[config.mk]
export PLATFORM = ihp-sg13g2
export DESIGN_NAME = burst_addr_gen
export DESIGN_NICKNAME = d
export VERILOG_FILES = /design/src/rtl/addr_gen_pkg.sv /design/src/rtl/burst_addr_gen.sv
export SDC_FILE = /design/constraint.sdc
export NUM_CORES = 1
export LEC_CHECK = 0
export BUFFER_PORTS_ARGS = -buffer_cell sg13g2_buf_2
export CORE_MARGIN = 20
export CORE_UTILIZATION = 61
export DETAILED_ROUTE_END_ITERATION = 6
export PLACE_DENSITY_LB_ADDON = 0.05
export SETUP_SLACK_MARGIN = 0.1
export SLEW_MARGIN = 20
export SYNTH_ARGS = -nofsm -noshare
export SYNTH_HDL_FRONTEND = slang
export SYNTH_SLANG_ARGS = --single-unit
[constraint.sdc]
create_clock -name clk -period 2.8 [get_ports clk]
set_clock_uncertainty 0.05 [all_clocks]
set_input_delay 0.42 -clock clk [delete_from_list [all_inputs] [get_ports clk]]
set_output_delay 0.42 -clock clk [all_outputs]
set_load 0.05 [all_outputs]
[src/rtl/addr_gen_pkg.sv]
// Shared types for the burst address generator.
// FSM states and transfer-direction constants.
package addr_gen_pkg;

  typedef enum logic [1:0] {
    IDLE  = 2'd0,
    WRITE = 2'd1,
    READ  = 2'd2,
    DONE  = 2'd3
  } state_t;

  localparam logic MODE_WRITE = 1'b0;
  localparam logic MODE_READ  = 1'b1;

endpackage

[src/rtl/burst_addr_gen.sv]
// Burst address generator for the buffer memory.
// Steps up (write) or down (read) by STRIDE per accepted beat.
module burst_addr_gen
  import addr_gen_pkg::*;
#(
  parameter int unsigned ADDR_W = 16,
  parameter int unsigned LEN_W  = 3,
  parameter int unsigned STRIDE = 1
) (
  input  logic              clk,
  input  logic              n_rst,
  input  logic              start,
  input  logic              rw_mode,
  input  logic [ADDR_W-1:0] base_addr,
  input  logic [LEN_W:0]    burst_len,
  input  logic              mem_ready,
  input  logic              abort,
  output logic [ADDR_W-1:0] address,
  output logic              write_en,
  output logic              read_en,
  output logic              busy,
  output logic              done,
  output logic [LEN_W:0]    beats_done
);

  localparam logic [ADDR_W-1:0] STEP = ADDR_W'(STRIDE);

  state_t              state_q, state_d;
  logic [ADDR_W-1:0]   addr_q, addr_d;
  logic [LEN_W:0]      beats_q, beats_d;
  logic [LEN_W:0]      len_q, len_d;
  logic                wen_q, wen_d;
  logic                ren_q, ren_d;
  logic                busy_q, busy_d;
  logic                done_q, done_d;
  logic                accept;
  logic [LEN_W:0]      beats_inc;

  assign accept    = (wen_q | ren_q) & mem_ready;
  assign beats_inc = beats_q + 1'b1;

  // Next-state, datapath and registered-output computation
  always_comb begin
    state_d = state_q;
    addr_d  = addr_q;
    beats_d = beats_q;
    len_d   = len_q;
    wen_d   = wen_q;
    ren_d   = ren_q;
    busy_d  = busy_q;
    done_d  = 1'b0;
    unique case (state_q)
      IDLE: begin
        if (start) begin
          len_d   = burst_len;
          addr_d  = base_addr;
          beats_d = '0;
          busy_d  = 1'b1;
          if (burst_len == '0) begin
            state_d = DONE;
            done_d  = 1'b1;
            wen_d   = 1'b0;
            ren_d   = 1'b0;
          end else if (rw_mode == MODE_READ) begin
            state_d = READ;
            wen_d   = 1'b0;
            ren_d   = 1'b1;
          end else begin
            state_d = WRITE;
            wen_d   = 1'b1;
            ren_d   = 1'b0;
          end
        end
      end
      WRITE, READ: begin
        if (accept) begin
          beats_d = beats_inc;
          if (state_q == WRITE)
            addr_d = addr_q + STEP;
          else
            addr_d = addr_q - STEP;
        end
        if (abort || (accept && beats_inc == len_q)) begin
          state_d = DONE;
          done_d  = 1'b1;
          wen_d   = 1'b0;
          ren_d   = 1'b0;
        end
      end
      DONE: begin
        state_d = IDLE;
        busy_d  = 1'b0;
        wen_d   = 1'b0;
        ren_d   = 1'b0;
      end
      default: begin
        state_d = IDLE;
        busy_d  = 1'b0;
        wen_d   = 1'b0;
        ren_d   = 1'b0;
      end
    endcase
  end

  // State and output registers, cleared asynchronously
  always_ff @(posedge clk or negedge n_rst) begin
    if (!n_rst) begin
      state_q <= IDLE;
      addr_q  <= '0;
      beats_q <= '0;
      len_q   <= '0;
      wen_q   <= 1'b0;
      ren_q   <= 1'b0;
      busy_q  <= 1'b0;
      done_q  <= 1'b0;
    end else begin
      state_q <= state_d;
      addr_q  <= addr_d;
      beats_q <= beats_d;
      len_q   <= len_d;
      wen_q   <= wen_d;
      ren_q   <= ren_d;
      busy_q  <= busy_d;
      done_q  <= done_d;
    end
  end

  assign address    = addr_q;
  assign write_en   = wen_q;
  assign read_en    = ren_q;
  assign busy       = busy_q;
  assign done       = done_q;
  assign beats_done = beats_q;

endmodule

==> qor.yml, run 1 <==
syn-cell-area_um2: 3980
grt_max_degree: 9
drc: 0
finalPower_mw: 2.48
drt-total-wl_mm: 8.91
yosys_warnings: 1
final_util_pct: 75.2
drv_slew: 0
avgSynthCellArea_um2: 13.9
die_width_um: 121
clk_pin_slew_ps: 40
synthTopCellsByArea: "dfrbpq_1 (37%), o21ai_1 (8.0%), a21oi_1 (6.2%)"
die_h_um: 121
grt_first_pass_wirelength_mm: 14.3
crit_fanout: 8
yosys.cell_count.top_type: "o21ai_1"
grt_pass1_vias: 2337
diodes: 0
worst_ep_required_time_ps: 2850
antenna_found_initial: 0
fin_crit_ps: 1770
start_util_pct: 65.3
tightest_slew_ps: 425
taps: 0
post_drt_via_cell_ratio: 6.53
power.density_nw_per_um2: 540
numCtsBuffers: 9
first_pass_iters: 4
cp-end-kind: "register"
post_cts_resized: 0
status: "finished, final reports clean"
drtIter0Drc: 207
fin_setup_tns_ps: 0
regArea_um2: 1470
period_share_pct: 63.3
synth.top_cell.area_share_pct: 36.9
clock-root-buffer: "buf_4"
reg2reg_depth: 8
yosys.cell_types.count: 32
drt.antenna.violating_nets: 0
drv_cap: 0
hpwl_mm: 7.05
gp_congestion: 0.521
worstSetupPathType: "register to register"
cts_tree: "done"
cts_hold_buf: 0
syn_nets: 313
min_from: "beats_done[3]$_DFFE_PN0P_"
cts_max_level: 3
cts_sinks: 30
relSlewSlack_pct: 83.0
cts_setup_buffers: 0
yosysSeqAreaShare_pct: 36.9
wl_per_cell_um: 25.0
fmax_mhz: 565
hold_violations: 0
r2r_start: "state_q[1]$_DFFE_PN0P_"
dieArea_um2: 14600
min_path_cells: 2
synthCells: 287
start_kind: "register"
fanout_violations: 0
holdWs_ps: 254
rows: 20
fp.coreArea_um2: 6100
overflow: 0
yosysTopAreaCell: "dfrbpq_1"
dpl.cell_count: 345
synthTopCellsByCount: "o21ai_1 (35), dfrbpq_1 (30), a21oi_1 (27), nand2_1 (25), nor2_1 (20)"
cp.arrival_ps: 1820
synthFlopType: "dfrbpq_1"
vdd_drop_max_mv: 4.46
nets: 382
ys_ff_latch: 30
multi_input_area_um2: 2250
nFillCells: 292
setup_violations: 0
num_vias: 2323
io_pins: 50
synthToLayoutAreaGrowth_pct: 15.2
drive_gt1_share_pct: 17.4
grt_usage_pct: 8.87
port_buffers: 49
leakage_nw: 118
final_cell_count_no_fill: 356
hp-class: "register to register"
cts_buffer_depth: 2
grt_setup_unrepaired: "false"
clk_latency_ps: 220
cp-startpoint: "state_q[1]$_DFFE_PN0P_"
-- path summary, 6_finish.rpt --
check | slack, ps | end
min in group asynchronous | 340 | write_en$_DFFE_PN0P_
max in group asynchronous | 1830 | address[14]$_DFFE_PN0P_
worst max register to register | 1030 | address[15]$_DFFE_PN0P_
worst min register to register | 250 | beats_done[3]$_DFFE_PN0P_
worst min-delay path | 250 | beats_done[3]$_DFFE_PN0P_
worst max-delay path | 1030 | address[15]$_DFFE_PN0P_
-- report_power, final --
part,internal [mW],switching [mW]
registers,0.839,0.139
clock network,0.119,0.106
logic,0.434,0.840
-- layer usage --
metal / up-vias / track usage, % / wire [um]
Metal5: - / 0 / 24
Metal4: 2 / 0 / 306
Metal3: 73 / 14.2 / 4040
Metal2: 1059 / 22.3 / 4540
Metal1: 1189 / - / -
-- layout make-up --
cell class	count	share of cell area, %
clock buffer	9	2.85
clock inverter	2	0.237
inverter	18	2.18
multi-input combinational	223	49.1
sequential	30	32.0
timing repair buffer	74	13.6
-- cells in the final DEF (no fill, tap or decap), drive strengths merged --
| master | synthesis | layout |
|---|---|---|
| and2 | 2 | 2 |
| nor4 | 4 | 4 |
| xnor2 | 4 | 4 |
| a21o | 8 | 8 |
| or2 | 2 | 2 |
| dfrbpq | 30 | 30 |
| inv | 18 | 20 |
| nor3 | 14 | 14 |
| nand2 | 25 | 25 |
| nand4 | 7 | 7 |
| a22oi | 13 | 13 |
| or3 | 5 | 5 |
| nand3 | 17 | 17 |
| and4 | 3 | 3 |
| a21oi | 28 | 28 |
| nand3b | 2 | 2 |
| xor2 | 4 | 4 |
| a221oi | 4 | 4 |
| buf | 16 | 83 |
| nor2b | 2 | 2 |
| nor2 | 20 | 20 |
| nand2b | 12 | 12 |
| or4 | 1 | 1 |
| mux2 | 11 | 11 |
| o21ai | 35 | 35 |
-- state kept, by name, indices dropped and copies added, names as in the netlist --
name and cells:
write_en 1, done 1, beats_done 4, state_q 2
busy 1, address 16, read_en 1, len_q 4
-- through the flow --
| stage | cell area [um^2] | setup WS, ps |
|---|---|---|
| 2_1_floorplan | 3980 | 1350 |
| 3_3_place_gp | 4450 | 1040 |
| 3_5_place_dp | 4450 | 1000 |
| 4_1_cts | 4590 | 1050 |
| 5_1_grt | 4590 | 895 |
| 6_report | 4590 | 1030 |
-- worst max-delay path, cell delays in order, from the launching register on --
cell and delay, ps:
dfrbpq_1 240, buf_1 160, nand2b_1 240, nor2_1 150
a21o_1 170, buf_1 180, buf_1 210, and4_1 200
nor4_1 40
-- cell families after synthesis --
| logic type | share of synthesized area, % |
|---|---|
| buffers and inverters | 6.61 |
| flip-flops | 36.9 |
| AND/OR/NAND/NOR | 26.5 |
| AO/OA/AOI/OAI | 22.0 |
| XOR/XNOR | 2.92 |
| multiplexers | 5.01 |
Note: power is estimated with default switching activity, not from simulation.
==> inputs of run 2 (changes only) <==
--- a/config.mk
+++ b/config.mk
@@ -5,9 +5,10 @@
 export SDC_FILE = /design/constraint.sdc
 export NUM_CORES = 1
 export LEC_CHECK = 0
+export ABC_AREA = 1
 export BUFFER_PORTS_ARGS = -buffer_cell sg13g2_buf_2
 export CORE_MARGIN = 20
-export CORE_UTILIZATION = 61
+export CORE_UTILIZATION = 55
 export DETAILED_ROUTE_END_ITERATION = 6
 export PLACE_DENSITY_LB_ADDON = 0.05
 export SETUP_SLACK_MARGIN = 0.1
==> constraint.sdc (replaced) <==
create_clock -name clk -period 1.69 [get_ports clk]
set_clock_uncertainty 0.05 [all_clocks]
set_input_delay 0.2535 -clock clk [delete_from_list [all_inputs] [get_ports clk]]
set_output_delay 0.2535 -clock clk [all_outputs]
set_load 0.05 [all_outputs]
==> run 2 against run 1 <==
The run now ends with negative setup slack unresolved. Highest routed layer is now Metal4. Area after synthesis decreased by 10%. Count of clock-buffer cells in the layout increased by 5. Cell area increased by 0.71%.
==> qor.yml, run 2 <==
die_width_um: 121  # -0.24%
diodes: 0  # unchanged
grt_setup_unrepaired: "true"
synthCells: 266  # -7.3%
status: "complete, but fails checks"
worst_ep_required_time_ps: 1740  # -1110 ps
setup_violations: 7  # +7
clock-root-buffer: "buf_4"
cts_tree: "done"
hp-class: "primary input to register"
drc: 0  # unchanged
drt-total-wl_mm: 7.48  # -16%
hold_violations: 0  # unchanged
grt_first_pass_wirelength_mm: 11.9  # -17%
nets: 394  # +3.1%
syn-cell-area_um2: 3570  # -10%
fin_ws_ps: -129  # -1160 ps
post_drt_via_cell_ratio: 5.32  # -19%
fin_crit_ps: 1820  # +48.1 ps
num_vias: 1983  # -15%
clk_pin_slew_ps: 40  # about the same
fmax_mhz: 550  # -2.6%
syn_nets: 292  # -6.7%
cts_sinks: 30  # unchanged
nFillCells: 273  # -6.5%
yosys.cell_count.top_type: "o21ai_1"
drt.antenna.violating_nets: 0  # unchanged
min_path_cells: 2  # unchanged
start_kind: "register"
largest_reg_flops: 16  # unchanged
taps: 0  # unchanged
wl_per_cell_um: 20.1  # -20%
cpMostUsedCell: "nand2_2"
cts_buffer_depth: 2  # unchanged
cp_num_cells: 21  # +13
rows: 20  # unchanged
drive_gt1_share_pct: 24.7  # +7.2 points
grt_usage_pct: 7.46  # -1.4 points
min_from: "burst_len[0]"
reg2reg_to: "address[12]$_DFFE_PN0P_"
fp.coreArea_um2: 6060  # -0.60%
endpoint: "address[12]$_DFFE_PN0P_"
tightest_slew_ps: 215  # -210 ps
yosys.cell_types.count: 23  # -28%
cpMaxStageDelayCell: "dfrbpq_2"
gp_congestion: 0.502  # -3.8%
cp-end-kind: "register"
critPathBufInv: 3  # unchanged
final_cell_count_no_fill: 373  # +4.8%
grt_pass1_vias: 1977  # -15%
drv_slew: 0  # unchanged
reg2reg_depth: 21  # +13
failed_checks: "negative setup slack"
avgSynthCellArea_um2: 13.4  # -3.4%
synth.top_cell.area_share_pct: 41.2  # +4.3 points
antenna_found_initial: 0  # unchanged
drv_cap: 0  # unchanged
yosysTopAreaCell: "dfrbpq_1"
fanout_violations: 0  # unchanged
relSlewSlack_pct: 91.4  # +8.4 points
cp.arrival_ps: 1870  # +50 ps
start_util_pct: 58.8  # -6.5 points
worstSetupPathType: "register to register"
synthTopCellsByArea: "dfrbpq_1 (41%), o21ai_1 (9.4%), nor2_1 (6.7%)"
design_area_um2: 4620  # +0.71%
dieArea_um2: 14500  # -0.47%
clk_latency_ps: 220  # about the same
die_h_um: 121  # -0.24%
synthToLayoutAreaGrowth_pct: 29.6
holdWs_ps: 179  # -74.9 ps
path_cells: "inv_4, nand2_2, nand2_2, o21ai_1, nand2_2, nand3_1, nand3_1, nand2_2, nand3_1, nand2_1, nand3_1, nand2_2, nand3_1, nand2_2, buf_1, buf_2, nand2b_1, nand2b_1, xnor2_1, a21oi_1, a21o_1"
yosys_warnings: 1  # unchanged
cp-startpoint: "state_q[1]$_DFFE_PN0P_"
critical_path.top_delay_family: "simple AND/OR/NAND/NOR gates"
ys_ff_latch: 30  # unchanged
rrSetupSlack_ps: -130  # -1160 ps
synthTopCellsByCount: "o21ai_1 (37), nor2_1 (33), inv_1 (32), nand2_1 (31), dfrbpq_1 (30)"
dpl.cell_count: 342  # -0.87%
io_pins: 50  # unchanged
drtIter0Drc: 59  # -71%
worst_path_largest_cell_delay_ps: 210  # -30 ps
synthFlopType: "dfrbpq_1"
port_buffers: 49  # unchanged
final_util_pct: 76.2  # +0.99 points
numCtsBuffers: 9  # unchanged
first_pass_iters: 4  # unchanged
layout_commonest_cell: "buf_2"
hpwl_mm: 5.77  # -18%
overflow: 0  # unchanged
final_cell_mix: "buf_2 (54), buf_1 (48), o21ai_1 (37)"
cts_max_level: 3  # unchanged
crit_fanout: 5  # -3
period_share_pct: 108  # +44 points
grt_max_degree: 9  # unchanged
r2r_start: "state_q[1]$_DFFE_PN0P_"
yosysSeqAreaShare_pct: 41.2  # +4.3 points
place_area_um2: 4260  # -4.2%
==> run 2: worst min-delay path by stage <==
| stage | endpoint |
|---|---|
| finish | len_q[0]$_DFFE_PN0P_ |
| global route | len_q[0]$_DFFE_PN0P_ |
| CTS | len_q[0]$_DFFE_PN0P_ |
| detailed placement | busy$_DFFE_PN0P_ |
| global placement | busy$_DFFE_PN0P_ |
| floorplan | len_q[0]$_DFFE_PN0P_ |
==> run 2: kinds of logic (layout without fill, tap and decap cells) <==
| logic type | count (synthesis) | after routing | synth area share (%) |
|---|---|---|---|
| simple gates | 107 | 107 | 24.4 |
| compound gates | 62 | 62 | 16.7 |
| buf+inv | 42 | 149 | 7.02 |
| flops | 30 | 30 | 41.2 |
| xor+xnor | 21 | 21 | 8.55 |
| mux | 4 | 4 | 2.04 |
==> run 2: what timing repair did <==
| action | 4_1_cts | 5_1_grt |
|---|---|---|
| resized for setup | 7 | 11 |
| hold buffers | 0 | 0 |
| setup buffers | 12 | 3 |
| endpoints found under the setup margin | 17 | 19 |
| pin swaps | 5 | 1 |
==> run 2: layout make-up <==
type	instances	area [um^2]	area share, %
clock inverters	2	10.9	0.236
flip-flops and latches	30	1480	32.1
clock buffers	14	167	3.61
multi-input cells	194	1900	41.1
repair buffers	100	873	18.9
inverters	33	191	4.12
==> run 2: metrics by stage <==
| step | setup TNS (ps) | worst slack, ps |
|---|---|---|
| final | -558 | -129 |
| after global routing | -1670 | -293 |
| after CTS | -134 | -70.3 |
| after detailed placement | -197 | -73.3 |
| after global placement | 0 | 16.8 |
| after floorplan | -57.1 | -29.5 |
==> run 2: layer usage <==
metal	part of all wire [%]	routed length, um	up-vias	track usage [%]
Metal1	-	-	1100	-
Metal2	54	4050	838	19.5
Metal3	43	3220	45	11.4
Metal4	2.8	211	0	0
Metal5	0	0	-	0
Power of run 2 is not shown: default switching activity piles up to over one toggle a cycle in this logic, so the estimate is an artifact.
==> inputs of run 3 (changes only) <==
--- a/config.mk
+++ b/config.mk
@@ -12,6 +12,7 @@
 export DETAILED_ROUTE_END_ITERATION = 6
 export PLACE_DENSITY_LB_ADDON = 0.05
 export SETUP_SLACK_MARGIN = 0.1
+export SKIP_CTS_REPAIR_TIMING = 1
 export SLEW_MARGIN = 20
 export SYNTH_ARGS = -nofsm -noshare
 export SYNTH_HDL_FRONTEND = slang
==> run 3 against run 2 <==
The run still ends with negative setup slack unresolved. Core utilization fell by 1.2 points. Count of clock-buffer cells in the layout unchanged. Critical endpoint is now address[15]$_DFFE_PN0P_. Register-to-register slack worse by 30 ps.
==> qor.yml, run 3 (synthesized netlist as in run 2, its figures left out) <==
status: "complete, but fails checks"
failed_checks: "negative setup slack"
grt_usage_pct: 7.18  # -0.28 points
grt_first_pass_wirelength_mm: 11.5  # -3.5%
cpMaxStageDelayCell: "dfrbpq_2"
clock-root-buffer: "buf_4"
final_cell_mix: "buf_2 (53), buf_1 (44), o21ai_1 (37)"
fmax_mhz: 540  # -1.8%
die_h_um: 121  # unchanged
drv_cap: 0  # unchanged
post_drt_via_cell_ratio: 5.33  # +0.20%
grt_pass1_vias: 1942  # -1.8%
port_buffers: 49  # unchanged
worst_path_largest_cell_delay_ps: 210  # about the same
drtIter0Drc: 54  # -8.5%
min_path_cells: 2  # unchanged
place_ws_ps: -73.3  # unchanged
fin_setup_tns_ps: -574  # -15.8 ps
io_pins: 50  # unchanged
drt-total-wl_mm: 7.42  # -0.87%
taps: 0  # unchanged
period_share_pct: 110  # +2.0 points
clk_latency_ps: 220  # about the same
numCtsBuffers: 9  # unchanged
cts_max_level: 3  # unchanged
cts_sinks: 30  # unchanged
nets: 388  # -1.5%
reg2reg_depth: 21  # unchanged
rows: 20  # unchanged
largest_reg_flops: 16  # unchanged
clk_pin_slew_ps: 40  # about the same
fin_crit_ps: 1850  # +33.7 ps
fp.coreArea_um2: 6060  # unchanged
first_pass_iters: 4  # unchanged
path_cells: "inv_4, nand2_2, xor2_1, nand2_2, nand3_1, nand3_1, nand2_2, nand3_1, nand2_1, nand3_1, nand2_2, nand3_1, nand2_2, nand3_1, nand2_2, nand3_1, nand2_1, nand2_1, nand3_1, nand2_1, nand2_1"
dieArea_um2: 14500  # unchanged
start_util_pct: 58.8  # unchanged
cp.arrival_ps: 1900  # +30 ps
fanout_violations: 0  # unchanged
final_util_pct: 75.0  # -1.2 points
setup_violations: 6  # -1
num_vias: 1955  # -1.4%
hpwl_mm: 5.77  # unchanged
drc: 0  # unchanged
hold_violations: 0  # unchanged
worstSetupPathType: "register to register"
crit_fanout: 5  # unchanged
wl_per_cell_um: 20.2  # +0.75%
drt.antenna.violating_nets: 0  # unchanged
cpMostUsedCell: "nand3_1"
cts_buffer_depth: 2  # unchanged
antenna_found_initial: 0  # unchanged
relSlewSlack_pct: 91.5  # +0.13 points
tightest_slew_ps: 212  # -3.16 ps
fin_ws_ps: -163  # -33.7 ps
hp-class: "primary input to register"
die_width_um: 121  # unchanged
drive_gt1_share_pct: 23.7  # -0.96 points
diodes: 0  # unchanged
grt_max_degree: 9  # unchanged
start_kind: "register"
drv_slew: 0  # unchanged
gp_congestion: 0.502  # unchanged
worst_ep_required_time_ps: 1740  # about the same
layout_commonest_cell: "buf_2"
overflow: 0  # unchanged
grt_setup_unrepaired: "true"
synthToLayoutAreaGrowth_pct: 27.5
cp-end-kind: "register"
cts_tree: "done"
[run 3: worst paths after layout]
kind / start / end / slack [ps]
max in group asynchronous: n_rst / state_q[0]$_DFFE_PN0P_ / 940
min in group asynchronous: n_rst / address[6]$_DFFE_PN0P_ / 210
min: burst_len[0] / len_q[0]$_DFFE_PN0P_ / 180
min reg2reg: busy$_DFFE_PN0P_ / busy$_DFFE_PN0P_ / 260
max reg2reg: state_q[1]$_DFFE_PN0P_ / address[15]$_DFFE_PN0P_ / -160
max: state_q[1]$_DFFE_PN0P_ / address[15]$_DFFE_PN0P_ / -160
[run 3: stage by stage]
stage                     instance area, um^2  instances  hold slack, ps
after CTS                                4430        358             170
final                                    4550        367             179
after floorplan                          3580        266             257
after global routing                     4550        367             156
after detailed placement                 4260        342             250
after global placement                   4260        342             238
[run 3: area by class of cell]
cell class              instances  area, um^2
fillers                       281        1520
multi-input cells             194        1890
flip-flops and latches         30        1480
clock inverters                 2        10.9
clock buffers                  14         167
repair buffers                 94         811
inverters                      33         191
[run 3: metal layers]
metal / up-vias / track usage, % / wire length, um
Metal1: 1086 / - / -
Metal2: 830 / 18.4 / 4060
Metal3: 39 / 11.2 / 3170
Metal4: 0 / 0 / 181
Metal5: - / 0 / 0
[run 3: critical path: cells and delay by family, from the launching register on]
kind / cells / cell delay [ps]
simple gates: 19 / 1300
xor+xnor: 1 / 140
flops: 1 / 210
buf+inv: 1 / 30
Power of run 3 is left out for the same reason.
